File: src/rtl/and2_resp_monitor.sv
`default_nettype none
// ============================================================================
// Module   : and2_resp_monitor
// Brief    : Response-side monitor for the and2 interface. Checks y == a & b,
//            counts passes/errors and buffers checked transactions in a FIFO.
// Option   : AND2_MON_STOP_ON_ERR_EN - halt capture on first mismatch until clr
// Revision : 1.0 - initial release
// ============================================================================
module and2_resp_monitor #(
   parameter int WIDTH = 1,
   parameter int DEPTH = 4,
   parameter int CNT_W = 16
) (
   input  logic             clk,
   input  logic             rst_n,
   input  logic             en,
   input  logic             clr,
   input  logic             in_valid,
   output logic             in_ready,
   input  logic [WIDTH-1:0] in_a,
   input  logic [WIDTH-1:0] in_b,
   input  logic [WIDTH-1:0] in_y,
   output logic             out_valid,
   input  logic             out_ready,
   output logic [WIDTH-1:0] out_a,
   output logic [WIDTH-1:0] out_b,
   output logic [WIDTH-1:0] out_y,
   output logic             out_err,
   output logic [CNT_W-1:0] pass_cnt,
   output logic [CNT_W-1:0] err_cnt,
   output logic             fifo_full,
   output logic             halted
);

   localparam int AW = $clog2(DEPTH);
   localparam int OW = AW + 1;
   localparam int EW = 3 * WIDTH + 1;

   typedef enum logic [1:0] {
      S_IDLE = 2'd0,
      S_RUN  = 2'd1,
      S_HALT = 2'd2
   } state_t;

   state_t           state_q;
   logic [EW-1:0]    mem_q [DEPTH];
   logic [AW-1:0]    wr_ptr_q;
   logic [AW-1:0]    rd_ptr_q;
   logic [OW-1:0]    occ_q;
   logic [OW-1:0]    occ_d;
   logic [CNT_W-1:0] pass_q;
   logic [CNT_W-1:0] err_q;

   logic             w_full;
   logic             w_accept;
   logic             w_pop;
   logic             w_mismatch;
   logic [EW-1:0]    w_head;

   assign w_full     = (occ_q == OW'(DEPTH));
   assign in_ready   = (state_q == S_RUN) && !w_full && !clr;
   assign w_accept   = in_valid && in_ready;
   assign w_mismatch = (in_y != (in_a & in_b));
   assign out_valid  = (occ_q != '0);
   assign w_pop      = out_valid && out_ready;

   // -------------------------------------------------------------------------
   // Control FSM; clr overrides every other event.
   // -------------------------------------------------------------------------
`ifdef AND2_MON_STOP_ON_ERR_EN
   logic halted_q;

   always_ff @(posedge clk or negedge rst_n) begin
      if (!rst_n) begin
         state_q  <= S_IDLE;
         halted_q <= 1'b0;
      end else if (clr) begin
         state_q  <= S_IDLE;
         halted_q <= 1'b0;
      end else begin
         case (state_q)
            S_IDLE: if (en) state_q <= S_RUN;
            S_RUN: begin
               if (w_accept && w_mismatch) begin
                  state_q  <= S_HALT;
                  halted_q <= 1'b1;
               end else if (!en) begin
                  state_q <= S_IDLE;
               end
            end
            S_HALT: state_q <= S_HALT;
            default: state_q <= S_IDLE;
         endcase
      end
   end

   assign halted = halted_q;
`else
   always_ff @(posedge clk or negedge rst_n) begin
      if (!rst_n) begin
         state_q <= S_IDLE;
      end else if (clr) begin
         state_q <= S_IDLE;
      end else begin
         case (state_q)
            S_IDLE:  if (en) state_q <= S_RUN;
            S_RUN:   if (!en) state_q <= S_IDLE;
            default: state_q <= S_IDLE;
         endcase
      end
   end

   assign halted = 1'b0;
`endif

   // -------------------------------------------------------------------------
   // FIFO storage, pointers and counters
   // -------------------------------------------------------------------------
   always_comb begin
      occ_d = occ_q;
      if (w_accept && !w_pop)
         occ_d = occ_q + OW'(1);
      else if (!w_accept && w_pop)
         occ_d = occ_q - OW'(1);
   end

   always_ff @(posedge clk or negedge rst_n) begin
      if (!rst_n) begin
         for (int i = 0; i < DEPTH; i++) mem_q[i] <= '0;
      end else if (w_accept) begin
         mem_q[wr_ptr_q] <= {in_a, in_b, in_y, w_mismatch};
      end
   end

   always_ff @(posedge clk or negedge rst_n) begin
      if (!rst_n) begin
         wr_ptr_q <= '0;
         rd_ptr_q <= '0;
         occ_q    <= '0;
         pass_q   <= '0;
         err_q    <= '0;
      end else if (clr) begin
         wr_ptr_q <= '0;
         rd_ptr_q <= '0;
         occ_q    <= '0;
         pass_q   <= '0;
         err_q    <= '0;
      end else begin
         occ_q <= occ_d;
         if (w_pop) rd_ptr_q <= rd_ptr_q + AW'(1);
         if (w_accept) begin
            wr_ptr_q <= wr_ptr_q + AW'(1);
            // Counters stick at all-ones rather than wrapping.
            if (w_mismatch) begin
               if (err_q != '1) err_q <= err_q + CNT_W'(1);
            end else begin
               if (pass_q != '1) pass_q <= pass_q + CNT_W'(1);
            end
         end
      end
   end

   assign w_head    = mem_q[rd_ptr_q];
   assign out_a     = w_head[EW-1 -: WIDTH];
   assign out_b     = w_head[EW-1-WIDTH -: WIDTH];
   assign out_y     = w_head[WIDTH:1];
   assign out_err   = w_head[0];
   assign pass_cnt  = pass_q;
   assign err_cnt   = err_q;
   assign fifo_full = w_full;

endmodule
`default_nettype wire

File: config.mk
export PLATFORM = ihp-sg13g2
export DESIGN_NAME = and2_resp_monitor
export DESIGN_NICKNAME = d
export VERILOG_FILES = /design/src/rtl/and2_resp_monitor.sv
export SDC_FILE = /design/constraint.sdc
export NUM_CORES = 1
export LEC_CHECK = 0
export ABC_AREA = 1
export BUFFER_PORTS_ARGS = -buffer_cell sg13g2_buf_2
export CORE_UTILIZATION = 39
export DETAILED_ROUTE_END_ITERATION = 7
export REMOVE_ABC_BUFFERS = 1
export SLEW_MARGIN = 20
export SYNTH_ARGS = -nofsm -noshare
export SYNTH_HDL_FRONTEND = slang
export SYNTH_SLANG_ARGS = --single-unit
File: constraint.sdc
create_clock -name clk -period 1.48 [get_ports clk]
set_input_delay 0.074 -clock clk [delete_from_list [all_inputs] [get_ports clk]]
set_output_delay 0.074 -clock clk [all_outputs]
set_load 0.01 [all_outputs]
### Word-level counts from Yosys, hierarchy flattened

Index checks and enable logic that the tools add are counted.

| storage, ports and cells | value |
|---|---|
| output and inout port bits | 40 |
| register bits | 57 |
| input port bits | 9 |
| word-level logic and storage cells | 77 |

| operators by class | value |
|---|---|
| order comparisons | 3 |
| bitwise gates (word level) | 3 |
| add/sub/neg operators | 6 |
| reduce and logical (&&, ||, !) cells | 22 |
| eq/ne operators | 8 |
| mux-type cells | 25 |

Operators by type and width:

| operator | number |
|---|---|
| two-way mux 16 bit | 8 |
| adder 16 x 1 -> 16 bit (second input constant) | 2 |
| != test 16 bit (second input constant) | 2 |
| bitwise mux 16 bit | 1 |
| two-way mux 2 bit | 7 |
| two-way mux 4 bit | 3 |
| nonzero test 2 bit | 5 |
| two-way mux 3 bit | 3 |
| binary-select mux 4 bit (select 2 bit) | 1 |
| demux 4 bit (select 2 bit) | 1 |
| logical AND 1 bit | 7 |
| >= comparator 3 bit (second input constant) | 2 |
| != test 3 bit (second input constant) | 2 |
| NOT 2 -> 3 bit | 2 |
| AND reduction 3 bit | 2 |
| nonzero test 3 bit | 2 |
| adder 2 x 1 -> 2 bit (second input constant) | 2 |
| zero test 1 bit | 4 |
| one-hot mux 2 bit (2 select lines) | 1 |
| adder 3 x 1 -> 3 bit (second input constant) | 1 |
| == test 3 bit (second input constant) | 1 |
| less-than comparator 3 x 1 -> 1 bit (second input constant) | 1 |
| subtractor 3 x 1 -> 3 bit (second input constant) | 1 |
| == test 2 x 1 -> 1 bit (second input constant) | 1 |
| 5 further kinds | 5 |

### Depth between registers and ports, before layout

Gate-level depths: netlist (run 1).

| depth | value |
|---|---|
| depth in word-level cells | 10 |
| mapped depth | 12 |
| gate-level depth less buffers | 11 |

### Least setup slack after synthesis (run 1)

Ideal clock, no wire load.

| timing path | value |
|---|---|
| kind | reg-to-reg |
| start point | register pass_q[0] (netlist: pass_cnt[0]) |
| end point | register pass_q[11] (netlist: pass_cnt[11]) |
| clock period less this slack | 1556 ps |
| arrival | 1436 ps |
| setup time | 120 ps |
| data required time | 1360 ps |
| buffers on the path | 2 |
| slack | -76 ps |
| stages on the path, launching flop included | 13 |
| path through | dfrbpq_1 -> nand2_2 -> nor3_2 -> nand4_1 -> nor3_2 -> nand4_1 -> nor3_2 -> nand3_1 -> buf_4 -> nand2_2 -> buf_8 -> nand3_1 -> nand2_1 |

| on the way | value |
|---|---|
| longest elaborated chain between the ends | 5 |
| elaborated cells on any way between the ends | 8 |
| classes of those cells | 1 x add/sub; 1 x eq/ne; 4 x mux; 2 x reduce/logical |

Ends and longest elaborated chain:

| what | RTL line | text |
|---|---|---|
| from (decl) | 51 | `logic [CNT_W-1:0] pass_q;` |
| from (signal assigned) | 157 | `if (pass_q != '1) pass_q <= pass_q + CNT_W'(1);` |
| adder 16 x 1 -> 16 bit | 157 |  |
| two-way mux 16 bit | 157 |  |
| two-way mux 16 bit | 154 | `if (w_mismatch) begin` |
| two-way mux 16 bit | 151 | `if (w_accept) begin` |
| two-way mux 16 bit | 142 | `end else if (clr) begin` |

Several ways; a longest one is shown, not always the timed one. The select of a mux whose other input is x is not followed.
A chain may end at the register's enable or synchronous reset.

### Worst setup path after layout (run 1)

| timing path | value |
|---|---|
| start point | register err_q[0] (netlist: err_cnt[0]) |
| end point | register err_q[7] (netlist: err_cnt[7]) |

| on the way | value |
|---|---|
| longest elaborated chain between the ends | 5 |
| elaborated cells on any way between the ends | 8 |
| classes of those cells | 1 x add/sub; 1 x eq/ne; 4 x mux; 2 x reduce/logical |

Ends and longest elaborated chain:

| what | RTL line | text |
|---|---|---|
| from (decl) | 52 | `logic [CNT_W-1:0] err_q;` |
| from (signal assigned) | 155 | `if (err_q != '1) err_q <= err_q + CNT_W'(1);` |
| adder 16 x 1 -> 16 bit | 155 |  |
| two-way mux 16 bit | 155 |  |
| two-way mux 16 bit | 154 |  |
| two-way mux 16 bit | 151 |  |
| two-way mux 16 bit | 142 |  |

Several ways; a longest one is shown, not always the timed one. The select of a mux whose other input is x is not followed.

==> results of run 1 <==
## final timing paths
| check | endpoint | start | cells after the start | slack (ps) |
|---|---|---|---|---|
| max | err_cnt[7]$_DFFE_PN0P_ | err_cnt[0]$_DFFE_PN0P_ | 11 | -40 |
| min | mem_q[7]$_DFFE_PN0P_ | rst_n | 1 | 70 |
| max reg2reg | err_cnt[7]$_DFFE_PN0P_ | err_cnt[0]$_DFFE_PN0P_ | 11 | -40 |
| min reg2reg | mem_q[7]$_DFFE_PN0P_ | mem_q[7]$_DFFE_PN0P_ | 2 | 290 |
| max in group asynchronous | err_cnt[4]$_DFFE_PN0P_ | rst_n | 3 | 950 |
| min in group clk | mem_q[14]$_DFFE_PN0P_ | in_b | 3 | 70 |
## area by class of cell
cell class | count | area (um2)
clock buffers | 9 | 131
fillers | 812 | 6620
inverters | 48 | 267
multi-input cells | 252 | 2240
flip-flops and latches | 56 | 2750
tie cells | 1 | 7.26
repair buffers | 135 | 1270
## timing repair
action / in CTS / in global routing
endpoints found under the setup margin: 15 / 49
resized for setup: 4 / 19
pin swaps: 2 / 4
hold endpoints to repair: 1 / 0
hold buffers: 1 / 0
setup buffers: 3 / 24
## layer usage
metal / routed length (um) / global-route usage / vias up
Metal5: 0 / 0 / -
Metal2: 5790 / 0.156 / 1246
Metal1: - / - / 1537
Metal3: 4550 / 0.0962 / 25
Metal4: 120 / 0 / 0
## flip-flops by register name, indices dropped and copies added, names as in the netlist
name      count
occ_q         3
pass_cnt     16
state_q       1
wr_ptr_q      2
err_cnt      16
rd_ptr_q      2
mem_q        16
## layout by cell type (no fill, tap or decap), types with 12 or more instances in the layout
cell type / count
a21oi_1: 17
buf_1: 70
buf_2: 51
buf_4: 12
dfrbpq_1: 51
inv_1: 45
nand2_1: 81
nand3_1: 40
nand4_1: 33
nor2_1: 23
o21ai_1: 16
## stage by stage
stage,TNS (ps),area (um2),instances,power (uW)
after global placement,0,6190,467,2540
after global routing,-4560,6670,501,3200
final,-367,6670,501,3070
after detailed placement,-290,6190,467,2550
after floorplan,-11100,5240,357,2400
after CTS,-274,6410,480,3090
## worst max-delay path, stage by stage, from the launching register on
cell,delay [ps]
dfrbpq_1,200
nand2_2,70
nor3_2,100
nand4_1,170
nor3_2,120
nand4_1,170
nor3_2,120
nand3_1,140
buf_4,140
buf_1,90
nand4_1,50
nand2_1,60
## report_power, final
group	internal, uW	switching [uW]
clock network	225	312
registers	2160	36.0
logic	139	195
total	2520	542
## logic make-up after synthesis
| group | Yosys count | synth area share |
|---|---|---|
| AOI/OAI and AO/OA | 37 | 0.0636 |
| xor gates and xnor gates | 1 | 0.00269 |
| buffers and inverters | 62 | 0.0764 |
| DFF | 56 | 0.509 |
| muxes | 1 | 0.00337 |
| other | 1 | 0.00135 |
| and+or+nand+nor | 213 | 0.344 |
==> impl_metrics.tcl, run 1 <==
set metrics [dict create \
    syn_area_per_cell_um2 14.5 \
    crit_type "reg2reg" \
    grt_pass1_vias 2766 \
    clock_skew_ps 5.20 \
    p_leak_uw 0.438 \
    max-vdd-ir-drop_v 0.00517 \
    initial_core_util 0.406 \
    cts_tree "built" \
    slew_headroom 0.906 \
    clkLatencyLatePin_ps 240 \
    powerDensity_nw_per_um2 460 \
    antenna_left 0 \
    wl_per_cell_um 20.9 \
    cts_max_path_buffers 2 \
    ys.flop_type "dfrbpq_1" \
    place_ws_ps -34.0 \
    diodes 0 \
    grt_max_degree 9 \
    die_h_um 153 \
    drv_fanout 0 \
    ys_warn_count 1 \
    die_area_um2 23300 \
    worstSetupStartpointType "register" \
    synth.most_common_cell "nand2_1" \
    post-dp-hpwl_um 8040 \
    antenna_found_initial 0 \
    period_share 1.03 \
    cts_root_buf "buf_4" \
    rsz0062_at_grt "true" \
    htreeDepth 3 \
    nets 512 \
    min_path_type "in2async" \
    fmax_mhz 658 \
    worstMarginPinSlew_ps 236 \
    totalWireLength_um 10500 \
    seq_area_frac_synth 0.509 \
    layout_min_cycle_time_ps 1520 \
    via_count 2808 \
    firstDrtPassIters 4 \
    drive_above_1_share 0.192 \
    drt_iter0_drc 142 \
    finalWeightedCongestion 0.517 \
    pin_count 49 \
    worstPathMaxFanout 8 \
    synth.distinct_cells 24 \
    fin_util 0.502 \
    fp.dieW_um 153 \
    cp_data_arrival_time_ps 1650 \
    rows 30 \
    whs_ps 73.6 \
    cts_sinks 56 \
    status "complete, but fails checks" \
    area_delta_synth_final_pct 23.7 \
    synth_top_area_frac 0.509 \
    cp-end-kind "register" \
    synth_top_area_cell "dfrbpq_1" \
    synthCells 371 \
    portBuffers 47 \
    hold_violations 0 \
    slew_viol_final 0 \
    nWellTaps 0 \
    clk_pin_slew_ps 50 \
    grt_pass1_wl_um 16700 \
    setup_viol 16 \
    avgViaCountPerCell 5.60 \
    synth_commonest_cells "nand2_1, dfrbpq_1, inv_1" \
    core-area_um2 13300 \
    violations "negative setup slack" \
    ys_top_cells_by_area "dfrbpq_1, nand2_1, nand3_1, nand4_1, inv_1" \
    cts_buffers 9 \
    layout_setup_ws_ps -40.0 \
    netlist_area_um2 5390 \
    drv_cap 0 \
    route.detailed.drc 0 \
    cp.required_ps 1610 \
    grt.overflow.total 0 \
    grtUsageTotal 0.0613 \
    synth_seq_cells 56 \
]
(Power assumes the default switching activity.)
==> inputs of run 2 (changes only) <==
--- a/config.mk
+++ b/config.mk
@@ -5,7 +5,6 @@
 export SDC_FILE = /design/constraint.sdc
 export NUM_CORES = 1
 export LEC_CHECK = 0
-export ABC_AREA = 1
 export BUFFER_PORTS_ARGS = -buffer_cell sg13g2_buf_2
 export CORE_UTILIZATION = 39
 export DETAILED_ROUTE_END_ITERATION = 7
==> run 2 against run 1 <==
Net effect:
- the run now ends clean
- routed wire length is 6.6% lower
- combinational power down 38%
- register-to-register slack gained 170 ps
- final cell count decreased by 22%
- power down 6.0%
- non-clock buffer count decreased by 48
- largest cell class unchanged
- worst hold slack got worse by 15 ps
==> impl_metrics.tcl, run 2 <==
set metrics [dict create \
    worstMarginPinSlew_ps 356 \
    rr_worst_depth 7 \
    nWellTaps 0 \
    tns_ps 0 \
    via_count 2385 \
    hold_violations 0 \
    setup_viol 0 \
    synth.most_common_cell "dfrbpq_1" \
    portBuffers 47 \
    grt_pass1_vias 2493 \
    status "complete, no violations" \
    drt_iter0_drc 116 \
    die_h_um 154 \
    htreeDepth 3 \
    synth_top_area_cell "dfrbpq_1" \
    min_path_type "in2async" \
    synth.distinct_cells 33 \
    drv_cap 0 \
    layout_min_cycle_time_ps 1350 \
    reg2reg_from "pass_cnt[3]$_DFFE_PN0P_" \
    synth-simple-area-share 0.235 \
    cts_root_buf "buf_4" \
    regToRegEndpoint "pass_cnt[6]$_DFFE_PN0P_" \
    layout_commonest_cell "dfrbpq_1" \
    route.detailed.drc 0 \
    cp-end-kind "register" \
    final_cell_mix "dfrbpq_1, buf_2, buf_1" \
    cts_tree "built" \
    netlist_area_um2 5480 \
    rows 31 \
    grt.overflow.total 0 \
    slew_headroom 0.858 \
    worstPathMaxFanout 7 \
    grt_max_degree 9 \
    antenna_left 0 \
    pin_count 49 \
    drv_fanout 0 \
    fp.dieW_um 154 \
    synthCells 313 \
    antenna_found_initial 0 \
    die_area_um2 23600 \
    ys.flop_type "dfrbpq_1" \
    max-vdd-ir-drop_v 0.00850 \
    muxShareOfSynthArea 0.114 \
    fin_util 0.446 \
    grtUsageTotal 0.0579 \
    fmax_mhz 740 \
    nets 402 \
    regToRegSetupSlack_ps 130 \
    cts_sinks 56 \
    totalWireLength_um 9780 \
    cp.required_ps 1610 \
    firstDrtPassIters 4 \
    avgViaCountPerCell 6.10 \
    worstSetupStartpointType "register" \
    powerDensity_nw_per_um2 467 \
    period_share 0.913 \
    synth_comb_area_leader "simple AND/OR/NAND/NOR gates" \
    cts_max_path_buffers 2 \
    clkLatencyLatePin_ps 240 \
    synth_compound_area_frac 0.0734 \
    diodes 0 \
    initial_core_util 0.396 \
    ys_warn_count 1 \
    ys_top_cells_by_area "dfrbpq_1, mux2_1, nor2_1, nand3_1, nor2b_1" \
    synth_commonest_cells "dfrbpq_1, nor2_1, mux2_1" \
    slew_viol_final 0 \
    clk_pin_slew_ps 50 \
    seq_area_frac_synth 0.500 \
    p_leak_uw 0.501 \
    drive_above_1_share 0.166 \
    rsz0062_at_grt "false" \
    synth_seq_cells 56 \
    cts_buffers 9 \
    core-area_um2 13800 \
    cp_data_arrival_time_ps 1480 \
    post-dp-hpwl_um 7560 \
    fill_cells 849 \
    synth_top_area_frac 0.500 \
    finalWeightedCongestion 0.481 \
    crit_type "reg2reg" \
    grt_pass1_wl_um 15800 \
    clock_skew_ps 7.89 \
    area_delta_synth_final_pct 12.4 \
    synth_xor_xnor_area_share 0.0265 \
    wl_per_cell_um 25.0 \
    syn_area_per_cell_um2 17.5 \
]
run 2: changes by cell type after synthesis, moves of 6 or more:
| cell | change |
|---|---|
| nor4_1 | +7 |
| nor3_1 | +7 |
| inv_1 | -32 |
| nand2_1 | -60 |
| nor3_2 | -6 |
| nor2b_1 | +15 |
| nand4_1 | -21 |
| buf_1 | +8 |
| nand3_1 | -22 |
| mux2_1 | +25 |
run 2: how the worst max path moves through the flow:
stage	from	to	slack [ps]	depth (start not counted)
after floorplan	pass_cnt[0]$_DFFE_PN0P_	pass_cnt[10]$_DFFE_PN0P_	120	5
after global placement	pass_cnt[3]$_DFFE_PN0P_	pass_cnt[6]$_DFFE_PN0P_	140	6
after detailed placement	pass_cnt[3]$_DFFE_PN0P_	pass_cnt[6]$_DFFE_PN0P_	80	6
after CTS	pass_cnt[3]$_DFFE_PN0P_	pass_cnt[6]$_DFFE_PN0P_	70	6
after global routing	occ_q[1]$_DFFE_PN0P_	pass_cnt[6]$_DFFE_PN0P_	9	7
final	pass_cnt[3]$_DFFE_PN0P_	pass_cnt[6]$_DFFE_PN0P_	130	7
run 2: worst max-delay path: stages (launching register included):
cell,delay [ps]
dfrbpq_1,220
nand4_1,120
buf_2,110
nor4_2,180
and3_2,230
buf_1,160
nor2_1,80
mux2_1,130
run 2: area by class of cell:
class / count / area (um2) / area share
Multi-Input combinational cell: 222 / 2460 / 0.399
Clock buffer: 9 / 131 / 0.0212
Timing Repair Buffer: 87 / 738 / 0.120
Sequential cell: 56 / 2740 / 0.445
Inverter: 16 / 87.1 / 0.0141
Tie cell: 1 / 7.26 / 0.00118
run 2: metal layers:
metal / wire length (um) / track usage
Metal5: 0 / 0
Metal2: 5550 / 0.151
Metal3: 4140 / 0.0880
Metal4: 88 / 0
run 2: logic make-up (layout without fill, tap and decap cells):
group,count (synthesis),after routing
other cells,1,1
flops,56,56
simple gates,142,142
compound gates,40,40
buf+inv,34,112
mux,30,30
xor+xnor,10,10
run 2: repair_timing:
item / in CTS / in global routing
setup buffers: 0 / 1
hold buffers: 1 / 0
hold endpoints to repair: 1 / 0
endpoints found under the setup margin: 0 / 1
gates resized for setup: 0 / 1
run 2: where the power goes:
part	total [uW]	switching (uW)	internal [uW]
combinational	208	108	101
clock	544	319	225
sequential	2130	25.7	2100
total	2880	452	2430
run 2: stage by stage:
step	instances	setup slack [ps]	hold slack, ps	total power (uW)	cell area, um2
2_1_floorplan	295	116	127	2260	5300
3_3_place_gp	380	145	229	2370	6010
3_5_place_dp	380	78.9	230	2370	6010
4_1_cts	390	67.3	52.2	2900	6160
5_1_grt	391	8.88	39.0	2970	6170
6_report	391	129	58.2	2880	6170
==> inputs of run 3 (changes only) <==
--- a/config.mk
+++ b/config.mk
@@ -7,8 +7,8 @@
 export LEC_CHECK = 0
 export BUFFER_PORTS_ARGS = -buffer_cell sg13g2_buf_2
 export CORE_UTILIZATION = 39
+export CTS_CLUSTER_DIAMETER = 100
 export DETAILED_ROUTE_END_ITERATION = 7
-export REMOVE_ABC_BUFFERS = 1
 export SLEW_MARGIN = 20
 export SYNTH_ARGS = -nofsm -noshare
 export SYNTH_HDL_FRONTEND = slang
==> run 3 against run 2 <==
Net effect:
- non-clock buffer count fell by 4
- final cell count fell by 1.0%
- largest cell class unchanged
- global-route usage fell by 0.084 points
- register-to-register slack got worse by 20 ps
- worst hold slack improved by 5.0 ps
- clock power fell by 2%
- count of clock-buffer cells in the layout did not move
==> impl_metrics.tcl, run 3 (synthesis results as in run 2) <==
set metrics [dict create \
    status "complete, no violations" \
    layout_min_cycle_time_ps 1370 \
    crit_type "reg2reg" \
    worstSetupStartpointType "register" \
    powerDensity_nw_per_um2 468 \
    worstMarginPinSlew_ps 305 \
    grt_pass1_wl_um 15700 \
    drive_above_1_share 0.168 \
    final_cells 387 \
    dp_cells 376 \
    grt_pass1_vias 2552 \
    setup_viol 0 \
    cts_max_path_buffers 2 \
    max-vdd-ir-drop_v 0.00692 \
    cts_resized 0 \
    cts_sinks 56 \
    synth_fp_nets 322 \
    rows 31 \
    cp_data_arrival_time_ps 1490 \
    slew_headroom 0.878 \
    die_h_um 154 \
    route.detailed.drc 0 \
    cts_tree "built" \
    fp.dieW_um 154 \
    antenna_left 0 \
    post-dp-hpwl_um 7460 \
    initial_core_util 0.396 \
    clkLatencyLatePin_ps 230 \
    diodes 0 \
    min_path_type "in2reg" \
    cts_buffers 9 \
    die_area_um2 23600 \
    drt_iter0_drc 130 \
    whs_ps 63.3 \
    finalWeightedCongestion 0.494 \
    firstDrtPassIters 4 \
    layout_commonest_cell "dfrbpq_1" \
    htreeDepth 3 \
    cts_root_buf "buf_4" \
    portBuffers 47 \
    grt.overflow.total 0 \
    via_count 2456 \
    fmax_mhz 728 \
    clk_pin_slew_ps 50 \
    antenna_found_initial 0 \
    period_share 0.928 \
    totalWireLength_um 9550 \
    fin_util 0.444 \
    nets 398 \
    worstPathMaxFanout 8 \
    regToRegSetupSlack_ps 110 \
    wl_per_cell_um 24.7 \
    grt_max_degree 9 \
    slew_viol_final 0 \
    core-area_um2 13800 \
    place_area_um2 5980 \
    rsz0062_at_grt "false" \
    hold_violations 0 \
    metal4WireLength_um 240 \
    postLayoutCellArea_um2 6140 \
    avgViaCountPerCell 6.35 \
    area_delta_synth_final_pct 11.9 \
    routed-wl-metal3_um 4180 \
    cp-end-kind "register" \
    final_cell_mix "dfrbpq_1, buf_2, nor2_1, buf_1, mux2_1" \
    fill_cells 846 \
    metal2_length_um 5130 \
    nWellTaps 0 \
    drv_fanout 0 \
    grtUsageTotal 0.0571 \
    p_leak_uw 0.505 \
    clock_skew_ps 5.62 \
    drv_cap 0 \
    tns_ps 0 \
    cp.required_ps 1590 \
    pin_count 49 \
]
## run 3: changes by cell type in the layout (fill, tap and decap cells not counted), sizes merged
cell  change
buf       -4
## run 3: power breakdown
part	internal [uW]	total (uW)	switching, uW
Combinational	101	209	108
Sequential	2100	2130	25.7
Clock	225	535	310
## run 3: cell type report
type / count / area [um2] / area share
Clock buffer: 9 / 131 / 0.0213
Inverter: 16 / 87.1 / 0.0142
Multi-Input combinational cell: 222 / 2460 / 0.401
Sequential cell: 56 / 2740 / 0.447
Tie cell: 1 / 7.26 / 0.00118
Timing Repair Buffer: 83 / 711 / 0.116
## run 3: what timing repair did
item                                    4_1_cts  5_1_grt
setup buffers                                 0        1
endpoints found under the setup margin        0        9
endpoints found under the hold margin         1        0
hold buffers                                  1        0
## run 3: metal layers
layer | track usage | up-vias | part of all wire
Metal4 | 0 | 0 | 0.025
Metal3 | 0.0881 | 31 | 0.44
Metal5 | 0 | - | 0
Metal2 | 0.147 | 1137 | 0.54
Metal1 | - | 1288 | -
## run 3: final timing paths
kind,start,endpoint,depth (start not counted)
min reg2reg,mem_q[0]$_DFFE_PN0P_,mem_q[0]$_DFFE_PN0P_,2
min in group asynchronous,rst_n,pass_cnt[9]$_DFFE_PN0P_,1
min,in_b,mem_q[6]$_DFFE_PN0P_,2
max reg2reg,pass_cnt[2]$_DFFE_PN0P_,pass_cnt[0]$_DFFE_PN0P_,6
max,pass_cnt[2]$_DFFE_PN0P_,pass_cnt[0]$_DFFE_PN0P_,6
max in group asynchronous,rst_n,mem_q[7]$_DFFE_PN0P_,3
## run 3: through the flow
step           setup slack [ps]  power (uW)
6_report                    106        2870
4_1_cts                    76.2        2900
5_1_grt                    14.0        2970
2_1_floorplan               175        2270
3_3_place_gp                132        2370
3_5_place_dp               95.0        2370
## run 3: worst max-delay path, cell delays in order, from the launching register on
cell,delay [ps]
dfrbpq_1,230
nand4_1,190
nor4_2,220
and3_1,250
buf_1,190
or3_2,130
a21oi_1,50
